**src/rtl/rr_handshake_arbiter.sv**
```systemverilog
// -----------------------------------------------------------------------------
// rr_handshake_arbiter
//
// Round-robin arbiter that shares one downstream valid/ready channel between N
// upstream valid/ready requesters. The winning beat is captured in a
// forward-registered output stage: valid/data/last/grant are flopped, and
// ready_o is combinational. This gives full throughput, because a held beat can
// drain and be replaced by a new one on the same edge.
//
// Optional feature (compile-time macro ARB_PKT_LOCK_EN):
//   When the macro is defined, accepting a beat with last_i[k]=0 locks the
//   grant to requester k until k delivers a beat with last_i[k]=1. While the
//   lock is held, other requesters see ready_o=0, even if k is idle. The
//   round-robin pointer only advances when a packet completes.
//   When the macro is undefined, arbitration is per beat and last_i is only
//   carried through to last_o.
//
// Parameters:
//   WIDTH  data width per requester, in bits
//   N      number of requesters (2..16)
//
// Ports:
//   clk      clock; all state updates on posedge
//   rst      synchronous reset, active-high
//   valid_i  [N]        per-requester valid
//   ready_o  [N]        per-requester ready, at most one bit high
//   data_i   [N*WIDTH]  requester k at data_i[k*WIDTH +: WIDTH]
//   last_i   [N]        per-requester end-of-packet flag
//   valid_o             downstream valid (registered)
//   ready_i             downstream ready
//   data_o   [WIDTH]    downstream data (registered)
//   last_o              registered last flag of the held beat
//   grant_o  [N]        registered one-hot source of the held beat, 0 when idle
// -----------------------------------------------------------------------------
module rr_handshake_arbiter #(
  parameter int WIDTH = 32,
  parameter int N     = 4
) (
  input  logic               clk,
  input  logic               rst,
  input  logic [N-1:0]       valid_i,
  output logic [N-1:0]       ready_o,
  input  logic [N*WIDTH-1:0] data_i,
  input  logic [N-1:0]       last_i,
  output logic               valid_o,
  input  logic               ready_i,
  output logic [WIDTH-1:0]   data_o,
  output logic               last_o,
  output logic [N-1:0]       grant_o
);

  localparam int PW = (N > 1) ? $clog2(N) : 1;
  localparam logic [N-1:0] ONE_HOT0 = N'(1);

  logic [PW-1:0]    ptr_q;
  logic             free;
  logic             found;
  logic [PW-1:0]    win;
  logic [PW-1:0]    win_inc;
  logic             accept;
  logic [WIDTH-1:0] sel_data;

`ifdef ARB_PKT_LOCK_EN
  logic             lock_q;
  logic [PW-1:0]    lock_idx_q;
`endif

  // The output slot can take a new beat when it is empty, or when it is being
  // drained on this very cycle.
  assign free = ~valid_o | ready_i;

  // Winner search: the first requesting index, starting at ptr_q and wrapping
  // modulo N. A held packet lock overrides the search.
  always_comb begin : winner_search
    logic [PW:0] sum;
    logic [PW-1:0] idx;
    // NOTE: every signal written here gets a default first. That way no path
    // leaves it unassigned, and no latch is inferred.
    found = 1'b0;
    win   = '0;
    sum   = '0;
    idx   = '0;
    for (int i = 0; i < N; i++) begin
      sum = {1'b0, ptr_q} + (PW+1)'(i);
      if (sum >= (PW+1)'(N)) sum = sum - (PW+1)'(N);
      idx = sum[PW-1:0];
      if (!found && valid_i[idx]) begin
        found = 1'b1;
        win   = idx;
      end
    end
`ifdef ARB_PKT_LOCK_EN
    if (lock_q) begin
      found = valid_i[lock_idx_q];
      win   = lock_idx_q;
    end
`endif
  end

  assign win_inc  = (win == PW'(N - 1)) ? '0 : win + PW'(1);
  assign sel_data = data_i[int'(win) * WIDTH +: WIDTH];

  // Ready is withheld during reset. A beat handed over in that cycle would be
  // thrown away by the reset, so the requester keeps it instead.
  assign accept  = found & free & ~rst;
  assign ready_o = accept ? (ONE_HOT0 << win) : '0;

  // NOTE: state registers use non-blocking assignments so that every flop
  // samples pre-edge values, whatever order the processes are evaluated in.
  always_ff @(posedge clk) begin
    if (rst) begin
      valid_o <= 1'b0;
      data_o  <= '0;
      last_o  <= 1'b0;
      grant_o <= '0;
      ptr_q   <= '0;
`ifdef ARB_PKT_LOCK_EN
      lock_q     <= 1'b0;
      lock_idx_q <= '0;
`endif
    end else if (accept) begin
      valid_o <= 1'b1;
      data_o  <= sel_data;
      last_o  <= last_i[win];
      grant_o <= ONE_HOT0 << win;
`ifdef ARB_PKT_LOCK_EN
      if (last_i[win]) begin
        lock_q <= 1'b0;
        ptr_q  <= win_inc;
      end else begin
        lock_q     <= 1'b1;
        lock_idx_q <= win;
      end
`else
      ptr_q <= win_inc;
`endif
    end else if (ready_i) begin
      // The held beat drained and nothing replaced it. data_o and last_o
      // keep their last values.
      valid_o <= 1'b0;
      grant_o <= '0;
    end
  end

endmodule
```
**config.mk**
```make
export PLATFORM = ihp-sg13g2
export DESIGN_NAME = rr_handshake_arbiter
export DESIGN_NICKNAME = d
export VERILOG_FILES = /design/src/rtl/rr_handshake_arbiter.sv
export SDC_FILE = /design/constraint.sdc
export NUM_CORES = 1
export LEC_CHECK = 0
export BUFFER_PORTS_ARGS = -buffer_cell sg13g2_buf_4
export CORE_MARGIN = 22
export CORE_UTILIZATION = 54
export CTS_BUF_LIST = sg13g2_buf_16
export CTS_CLUSTER_DIAMETER = 40
export DETAILED_ROUTE_END_ITERATION = 8
export MAX_ROUTING_LAYER = Metal4
export PLACE_DENSITY = 0.95
export SLEW_MARGIN = 10
export SYNTH_ARGS = -nofsm -noshare
export SYNTH_HDL_FRONTEND = slang
export SYNTH_SLANG_ARGS = --single-unit
```
**constraint.sdc**
```tcl
create_clock -name clk -period 3.47 [get_ports clk]
set_clock_uncertainty 0.15 [all_clocks]
set_input_delay 0 -clock clk [delete_from_list [all_inputs] [get_ports clk]]
set_output_delay 0 -clock clk [all_outputs]
set_load 0.01 [all_outputs]
```
**ihp-sg13g2_excerpts/config.mk**
```make
# Excerpt of ihp-sg13g2/config.mk
# A value set with ?= is a default, which the design's own settings replace.
export DONT_USE_CELLS += \
sg13g2_lgcp_1 \
sg13g2_sighold \
sg13g2_slgcp_1 \
sg13g2_dfrbp_2
export IO_PLACER_V ?= Metal2
export IO_PLACER_H ?= Metal3
export CORE_MARGIN ?= 17.5
export PLACE_DENSITY ?= 0.65
export MIN_ROUTING_LAYER    ?= Metal2
export MAX_ROUTING_LAYER    ?= Metal5
```
**ihp-sg13g2_excerpts/tech.lef**
```lef
# Excerpt of ihp-sg13g2/lef/sg13g2_tech.lef
LAYER Metal1
  TYPE ROUTING ;
  DIRECTION HORIZONTAL ;
  PITCH 0.42 ;
  WIDTH 0.16 ;
END Metal1
LAYER Metal2
  TYPE ROUTING ;
  DIRECTION VERTICAL ;
  PITCH 0.48 ;
  WIDTH 0.20 ;
END Metal2
LAYER Metal3
  TYPE ROUTING ;
  DIRECTION HORIZONTAL ;
  PITCH 0.42 ;
  WIDTH 0.20 ;
END Metal3
LAYER Metal4
  TYPE ROUTING ;
  DIRECTION VERTICAL ;
  PITCH 0.48 ;
  WIDTH 0.20 ;
END Metal4
LAYER Metal5
  TYPE ROUTING ;
  DIRECTION HORIZONTAL ;
  PITCH 0.42 ;
  WIDTH 0.20 ;
END Metal5
# Excerpt of ihp-sg13g2/lef/sg13g2_stdcell.lef
SITE CoreSite
  CLASS CORE ;
  SIZE 0.48 BY 3.78 ;
END CoreSite
```
**ihp-sg13g2_excerpts/setRC.tcl**
```tcl
# Excerpt of ihp-sg13g2/setRC.tcl
# Resistance in kohm and capacitance in pF, per um of wire. Final timing uses extracted values instead.
set_layer_rc -layer Metal2 -resistance 2.53519E-03 -capacitance 1.69121E-04
set_layer_rc -layer Metal3 -resistance 1.54329E-03 -capacitance 1.82832E-04
set_layer_rc -layer Metal4 -resistance 6.31424E-04 -capacitance 1.66454E-04
set_layer_rc -layer Metal5 -resistance 6.84051E-04 -capacitance 8.57431E-05
set_wire_rc -signal -resistance 2.07259E-03 -capacitance 1.73072E-04
set_wire_rc -clock -resistance 2.48603E-03 -capacitance 1.44812E-04
```
**ihp-sg13g2_excerpts/cells.lib**
```liberty
/* Parts of the Liberty data used for synthesis and timing (excerpt, values as in the source).
   Cells: for some kinds of gate, the type with the most instances after synthesis. Some cells of
   the worst setup path after layout are included. Some of that path's arcs have their delay table,
   with only the index points near the path's slews and loads. The other tables are samples, cut to
   their first index points. Everything else is left out. */
/* ihp-sg13g2/lib/sg13g2_stdcell_typ_1p20V_25C.lib */
library (sg13g2_stdcell_typ_1p20V_25C) {
  delay_model : table_lookup;
  capacitive_load_unit (1,pf);
  leakage_power_unit : "1pW";
  time_unit : "1ns";
  voltage_unit : "1V";
  nom_temperature : 25;
  nom_voltage : 1.2;
  operating_conditions (sg13g2_stdcell_typ_1p20V_25C) {
    process : 1;
    temperature : 25;
    voltage : 1.2;
  }
  power_lut_template (POWER_7x7ds1) {
    variable_1 : input_transition_time;
    variable_2 : total_output_net_capacitance;
  }
  lu_table_template (TIMING_DELAY_7x7ds1) {
    variable_1 : input_net_transition;
    variable_2 : total_output_net_capacitance;
  }
  cell (sg13g2_a21oi_1) {
    area : 9.072;
    cell_leakage_power : 114.477;
    pin (Y) {
      direction : "output";
      function : "!((A1*A2)+B1)";
      internal_power () {
        related_pin : "B1";
        rise_power (POWER_7x7ds1) {
          index_1 ("0.0186, 0.0966, 0.174");
          index_2 ("0.001, 0.0234, 0.039");
          values ( \
            "0.00220478, 0.00264468, 0.0026041", \
            "0.00214634, 0.00240001, 0.00244723", \
            "0.00229774, 0.00232475, 0.00238325" \
          );
        }
      }
    }
    pin (A1) {
      direction : "input";
      capacitance : 0.00301392;
    }
    pin (A2) {
      direction : "input";
      capacitance : 0.00304949;
    }
    pin (B1) {
      direction : "input";
      capacitance : 0.00287829;
    }
  }
  cell (sg13g2_and3_1) {
    area : 12.7008;
    pin (X) {
      direction : "output";
      function : "(A*B*C)";
      timing () {
        related_pin : "C";
        timing_sense : positive_unate;
        timing_type : combinational;
        cell_fall (TIMING_DELAY_7x7ds1) {
          index_1 ("0.0186, 0.0966");
          index_2 ("0.001, 0.0234");
          values ( \
            "0.0691248, 0.127808", \
            "0.107598, 0.167" \
          );
        }
      }
    }
    pin (A) {
      direction : "input";
      capacitance : 0.00253572;
    }
    pin (B) {
      direction : "input";
      capacitance : 0.00251441;
    }
    pin (C) {
      direction : "input";
      capacitance : 0.00252248;
    }
  }
  cell (sg13g2_buf_1) {
    area : 7.2576;
    pin (X) {
      direction : "output";
      function : "A";
      timing () {
        related_pin : "A";
        timing_sense : positive_unate;
        timing_type : combinational;
        cell_fall (TIMING_DELAY_7x7ds1) {
          index_1 ("0.0186, 0.0966, 0.174, 0.3294, 0.6408, 1.263");
          index_2 ("0.001, 0.0234, 0.039");
          values ( \
            "0.0526983, 0.107891, 0.142774", \
            "0.0854813, 0.142136, 0.177085", \
            "0.105421, 0.163464, 0.198522", \
            "0.132725, 0.194589, 0.229552", \
            "0.16867, 0.237272, 0.27227", \
            "0.212305, 0.292907, 0.329177" \
          );
        }
      }
    }
    pin (A) {
      direction : "input";
      capacitance : 0.00226339;
    }
  }
  cell (sg13g2_dfrbpq_1) {
    area : 48.9888;
    pin (Q) {
      direction : "output";
      function : "IQ";
      timing () {
        related_pin : "CLK";
        timing_sense : non_unate;
        timing_type : rising_edge;
        cell_rise (TIMING_DELAY_7x7ds1) {
          index_1 ("0.0186, 0.0966, 0.174");
          index_2 ("0.0234, 0.039");
          values ( \
            "0.221556, 0.264872", \
            "0.259702, 0.303134", \
            "0.28525, 0.328671" \
          );
        }
      }
    }
    pin (CLK) {
      direction : "input";
      capacitance : 0.00276968;
    }
    pin (D) {
      direction : "input";
      capacitance : 0.00141962;
    }
    pin (RESET_B) {
      direction : "input";
      capacitance : 0.00508666;
    }
    ff (IQ,IQN) {
      clear : "RESET_B'";
      clocked_on : "CLK";
      next_state : "D";
    }
  }
  cell (sg13g2_dlygate4sd3_1) {
    area : 16.3296;
    pin (X) {
      direction : "output";
      function : "A";
      timing () {
        related_pin : "A";
        timing_sense : positive_unate;
        timing_type : combinational;
        cell_rise (TIMING_DELAY_7x7ds1) {
          index_1 ("0.0186, 0.0966");
          index_2 ("0.001, 0.0234, 0.039");
          values ( \
            "0.345051, 0.422955, 0.467798", \
            "0.385669, 0.463611, 0.508373" \
          );
        }
      }
    }
    pin (A) {
      direction : "input";
      capacitance : 0.00150175;
    }
  }
  cell (sg13g2_inv_1) {
    area : 5.4432;
    cell_leakage_power : 63.0032;
    pin (Y) {
      direction : "output";
      function : "!(A)";
    }
    pin (A) {
      direction : "input";
      capacitance : 0.00286745;
    }
  }
  cell (sg13g2_nand3_1) {
    area : 9.072;
    pin (Y) {
      direction : "output";
      function : "!(A*B*C)";
      timing () {
        related_pin : "C";
        timing_sense : negative_unate;
        timing_type : combinational;
        cell_fall (TIMING_DELAY_7x7ds1) {
          index_1 ("0.0186, 0.0966, 0.174");
          index_2 ("0.001, 0.0234");
          values ( \
            "0.0571511, 0.192513", \
            "0.0828929, 0.223763", \
            "0.099889, 0.250183" \
          );
        }
      }
    }
    pin (A) {
      direction : "input";
      capacitance : 0.00287977;
    }
    pin (B) {
      direction : "input";
      capacitance : 0.00300949;
    }
    pin (C) {
      direction : "input";
      capacitance : 0.00297917;
    }
  }
  cell (sg13g2_nand4_1) {
    area : 10.8864;
    pin (Y) {
      direction : "output";
      function : "!(A*B*C*D)";
      timing () {
        related_pin : "D";
        timing_sense : negative_unate;
        timing_type : combinational;
        cell_fall (TIMING_DELAY_7x7ds1) {
          index_1 ("0.0186, 0.0966");
          index_2 ("0.0234, 0.039, 0.0648");
          values ( \
            "0.26089, 0.383439, 0.585524", \
            "0.289985, 0.412895, 0.615797" \
          );
        }
      }
    }
    pin (A) {
      direction : "input";
      capacitance : 0.00287103;
    }
    pin (B) {
      direction : "input";
      capacitance : 0.00301034;
    }
    pin (C) {
      direction : "input";
      capacitance : 0.00302907;
    }
    pin (D) {
      direction : "input";
      capacitance : 0.00299934;
    }
  }
  cell (sg13g2_o21ai_1) {
    area : 9.072;
    cell_leakage_power : 126.64;
    pin (Y) {
      direction : "output";
      function : "!((A1+A2)*B1)";
      timing () {
        related_pin : "A2";
        timing_sense : negative_unate;
        timing_type : combinational;
        cell_rise (TIMING_DELAY_7x7ds1) {
          index_1 ("0.0186, 0.0966");
          index_2 ("0.001, 0.0234");
          values ( \
            "0.0584838, 0.216364", \
            "0.0878974, 0.251992" \
          );
        }
      }
      internal_power () {
        related_pin : "B1";
        rise_power (POWER_7x7ds1) {
          index_1 ("0.0186, 0.0966");
          index_2 ("0.001, 0.0234");
          values ( \
            "0.00172614, 0.00224959", \
            "0.00156982, 0.00200902" \
          );
        }
      }
    }
    pin (A1) {
      direction : "input";
      capacitance : 0.00337155;
    }
    pin (A2) {
      direction : "input";
      capacitance : 0.0033406;
    }
    pin (B1) {
      direction : "input";
      capacitance : 0.00320963;
    }
  }
}
```
# Cells and area after synthesis, for the excerpt's cell types
synth_cell_usage:
  columns: ["cell", "count", "total_area_um2"]
  rows:
  - ["a21oi_1", 74, 671.3]
  - ["inv_1", 70, 381.0]
  - ["o21ai_1", 67, 607.8]
  - ["and3_1", 66, 838.3]
  - ["dfrbpq_1", 40, 1959.6]
  - ["nand3_1", 36, 326.6]
  - ["buf_1", 3, 21.8]
  - ["nand4_1", 1, 10.9]
  - ["types not in the excerpt (28)", 124, 1692.8]
  - ["all cells", 481, 6510.0]

# Slew, load and delay along the final worst setup path
# Extracted parasitics: loads include the wires, and delays are computed at the effective capacitance, not at the whole load.
layout_launch:
  kind: "reg2reg"
  launch_clk_at_ns: 0.1593
layout_path_arcs:
  columns: ["cell", "arc", "edge_in_out", "wire_delay_in_ns", "input_slew_ns", "output_load_pF", "cell_delay_ns", "t_out_ns"]
  rows:
  - ["dfrbpq_1", "CLK -> Q", "rise -> rise", 0.0000, 0.0219, 0.0328, 0.2489, 0.4083]
  - ["nand2b_1", "A_N -> Y", "rise -> rise", 0.0002, 0.1384, 0.0112, 0.1270, 0.5355]
  - ["nand4_1", "D -> Y", "rise -> fall", 0.0001, 0.0592, 0.0298, 0.3259, 0.8614]
  - ["buf_1", "A -> X", "fall -> fall", 0.0002, 0.3457, 0.0213, 0.1908, 1.0523]
  - ["buf_1", "A -> X", "fall -> fall", 0.0003, 0.0803, 0.0287, 0.1465, 1.1992]
  - ["buf_1", "A -> X", "fall -> fall", 0.0004, 0.0948, 0.0333, 0.1634, 1.3630]
  - ["buf_1", "A -> X", "fall -> fall", 0.0002, 0.1089, 0.0256, 0.1502, 1.5133]
  - ["and3_1", "C -> X", "fall -> fall", 0.0003, 0.0860, 0.0037, 0.1094, 1.6230]
  - ["o21ai_1", "A2 -> Y", "fall -> rise", 0.0000, 0.0251, 0.0039, 0.0815, 1.7045]
  - ["dlygate4sd3_1", "A -> X", "rise -> rise", 0.0000, 0.0769, 0.0047, 0.3883, 2.0928]
  - ["nand3_1", "C -> Y", "rise -> fall", 0.0000, 0.0405, 0.0066, 0.0984, 2.1913]
  - ["dlygate4sd3_1", "A -> X", "fall -> fall", 0.0001, 0.0845, 0.0058, 0.4122, 2.6035]
layout_capture:
  t_arrival_ns: 2.6036
  t_required_ns: 3.3586
  setup_slack_ns: 0.7550

==> impl_metrics.py <==
metrics = {
    "run_status": {
        "status": "complete, no violations",
    },
    "grt": {
        "grt_overflow": 0,
        "grt_pass1_wl_um": 32000,
        "antenna_found_initial": 0,
        "grt_pass1_vias": 4317,
        "grt_max_degree": 9,
        "grt_util_all_layers_pct": 16.9,
    },
    "drt": {
        "drt_iter0_drc": 468,
        "wl_um": 21300,
        "vias": 4624,
        "wire_per_inst_um": 27.2,
        "post-route-drc-count": 0,
        "ant_nets": 0,
        "drt-vias-per-instance": 5.92,
        "first_pass_iters": 5,
    },
    "clock_network": {
        "cts_max_path_buffers": 2,
        "cts_tree": "built",
        "htree_levels": 3,
        "cts_inserted_buffers": 9,
        "cts-root-buf": "buf_16",
        "path_clk_slew_ns": 0.02,
        "post_cts_resize_count": 0,
        "cts_sinks": 40,
        "cts_setup_buffers": 0,
        "clk_latency_ns": 0.16,
    },
    "place": {
        "place_hpwl_um": 16000,
        "placed_cells": 708,
        "io_buffers": 180,
        "place_congestion": 0.757,
    },
    "synthesis": {
        "avgSynthCellArea_um2": 13.5,
        "postSynthCellCount": 481,
        "ys_warn_count": 1,
        "syn_area_um2": 6510,
        "synthDistinctLibCells": 36,
        "ys_seq_area_share_pct": 30.1,
        "ys_ff_latch": 40,
    },
    "critical_path": {
        "worst-setup-path-type": "reg -> reg",
        "cp-endpoint": "data_o[0]$_SDFFE_PP0P_",
        "regToRegEndpoint": "data_o[0]$_SDFFE_PP0P_",
        "reg2reg_slack_ns": 0.76,
        "r2r_start": "ptr_q[0]$_SDFFE_PP0P_",
        "cp_data_required_time_ns": 3.36,
        "path_max_fanout": 8,
        "cp_data_arrival_time_ns": 2.60,
        "crit_start": "ptr_q[0]$_SDFFE_PP0P_",
        "reg2reg_depth": 11,
        "timing.critical_path.from_type": "flop",
        "crit_path_end_kind": "flop",
    },
    "timing": {
        "max_freq_ghz": 0.368,
        "fin_crit_sh_pct": 78.2,
        "rsz0062_at_grt": "no",
        "min_period_ns": 2.71,
        "tightest_slew_ns": 0.429,
        "drv_slew": 0,
        "fanout_violations": 0,
        "slew_headroom_pct": 82.9,
        "setup_viol": 0,
        "finalHoldViolCount": 0,
        "tns_ns": 0,
    },
    "power_and_ir_drop": {
        "power.density_nw_per_um2": 178,
        "vdd_drop_max_mv": 7.03,
        "p_leak_nw": 202,
    },
    "floorplanning": {
        "die_area_um2": 23700,
        "ios": 181,
        "die-width_um": 154,
        "fp.coreArea_um2": 11600,
        "fp.dieH_um": 154,
        "nWellTaps": 0,
        "start_util_pct": 56.2,
        "row_count": 28,
    },
    "finish": {
        "n_fill_cell": 367,
        "synthToLayoutAreaGrowth_pct": 58.8,
        "layout_commonest_cell": "buf_4",
        "n_antenna_cell": 0,
        "layout.cells.non_filler": 781,
        "nets": 922,
        "drive_gt1_share_pct": 27.0,
        "layout_common_cells": "180 x buf_4, 74 x a21oi_1, 70 x inv_1, 67 x o21ai_1, 66 x and3_1",
    },
    "flow_run": {
        "maxCapViolCount": 0,
    },
    "min_path": {
        "min_path_type": "in -> reg",
    },
}
[cell families after synthesis]
group | Yosys count | synth area share, %
compound gates | 145 | 20.5
simple gates | 175 | 28.7
buf+inv | 119 | 20.4
flops | 40 | 30.1
other cells | 1 | 0.111
xor+xnor | 1 | 0.223
[Yosys cell counts]
library cell   n  share of area, %
nor2b_2        1              0.20
nor2_1         5              0.56
inv_8          1              0.28
nand2_1       21               2.3
and4_1         1              0.22
buf_1          3              0.33
nand2_2       13               2.2
or4_2          1              0.25
nor4_2         1              0.33
nand4_1        1              0.17
and3_1        66                13
buf_4         12               2.7
inv_1         70               5.9
a221oi_1       2              0.45
buf_16         4               2.8
a22oi_1        1              0.17
nor2b_1        4              0.56
or2_1          2              0.28
o21ai_1       67               9.3
nor2_2         2              0.33
nand2b_1       4              0.56
dfrbpq_1      40                30
nand3_1       36               5.0
buf_8         20               7.2
and2_1         6              0.84
xnor2_1        1              0.22
or3_2          1              0.22
nor4_1         1              0.17
a21oi_1       74                10
nand3b_1       5              0.98
buf_2          8               1.1
tiehi          1              0.11
inv_2          1              0.11
or3_1          1              0.20
a21oi_2        1              0.22
nor3_1         3              0.42
[per-layer routing]
| layer | GRT usage, % | vias up | wire, µm | part of all wire (%) |
|---|---|---|---|---|
| Metal5 | - | - | 0 | 0 |
| Metal4 | 0.894 | 0 | 1880 | 8.8 |
| Metal3 | 15.3 | 318 | 7860 | 37 |
| Metal2 | 34.8 | 2100 | 11500 | 54 |
| Metal1 | - | 2206 | - | - |
[per-stage QoR]
stage                     util (%)  cell area [µm²]  worst slack [ns]  hold slack (ns)  total power (W)
final                         89.2            10300             0.755          0.00415          0.00184
after global routing          89.2            10300             0.662           0.0167          0.00191
after CTS                     89.2            10300             0.886         0.000563          0.00183
after detailed placement      76.7             8880              1.61           0.0945          0.00122
after global placement        76.7             8880              1.74           0.0917          0.00120
after floorplan                  -             6790              2.22          -0.0303          0.00105
[power breakdown]
| part | switching, W | internal, W |
|---|---|---|
| logic | 0.000248 | 0.000315 |
| clock network | 0.000150 | 0.000376 |
| registers | 0.0000302 | 0.000721 |
[registers in the layout (all words and copies together) (netlist names)]
| register | cells |
|---|---|
| data_o | 32 |
| last_o | 1 |
| valid_o | 1 |
| ptr_q | 2 |
| grant_o | 4 |
[area by class of cell]
class	instances	area (µm²)	share of cell area, %
Tie cell	40	290	2.81
Multi-Input combinational cell	321	3220	31.1
Sequential cell	40	1960	19.0
Timing Repair Buffer	299	4060	39.2
Inverter	72	406	3.93
Clock buffer	9	408	3.95
[repair_timing]
item                                   4_1_cts  5_1_grt
setup endpoints to repair                    0        0
hold buffers                                64        0
endpoints found under the hold margin       35        0
[how the worst min path moves through the flow]
| stage | from | to | slack (ns) | cells after the start |
|---|---|---|---|---|
| finish | data_i[109] | data_o[13]$_SDFFE_PP0P_ | 0.004 | 5 |
| global route | data_i[99] | data_o[3]$_SDFFE_PP0P_ | 0.02 | 5 |
| CTS | data_i[99] | data_o[3]$_SDFFE_PP0P_ | 0.0006 | 5 |
| detailed placement | data_o[23]$_SDFFE_PP0P_ | data_o[23] | 0.09 | 1 |
| global placement | ready_i | valid_o$_SDFFE_PP0P_ | 0.09 | 3 |
| floorplan | rst | grant_o[0]$_SDFFE_PP0P_ | -0.03 | 2 |
[critical path, stage by stage, from the launching register on]
cell	delay, ns
dfrbpq_1	0.25
nand2b_1	0.13
nand4_1	0.33
buf_1	0.19
buf_1	0.15
buf_1	0.16
buf_1	0.15
and3_1	0.11
o21ai_1	0.08
dlygate4sd3_1	0.39
nand3_1	0.10
dlygate4sd3_1	0.41
Power figures use the tool's default switching activity.
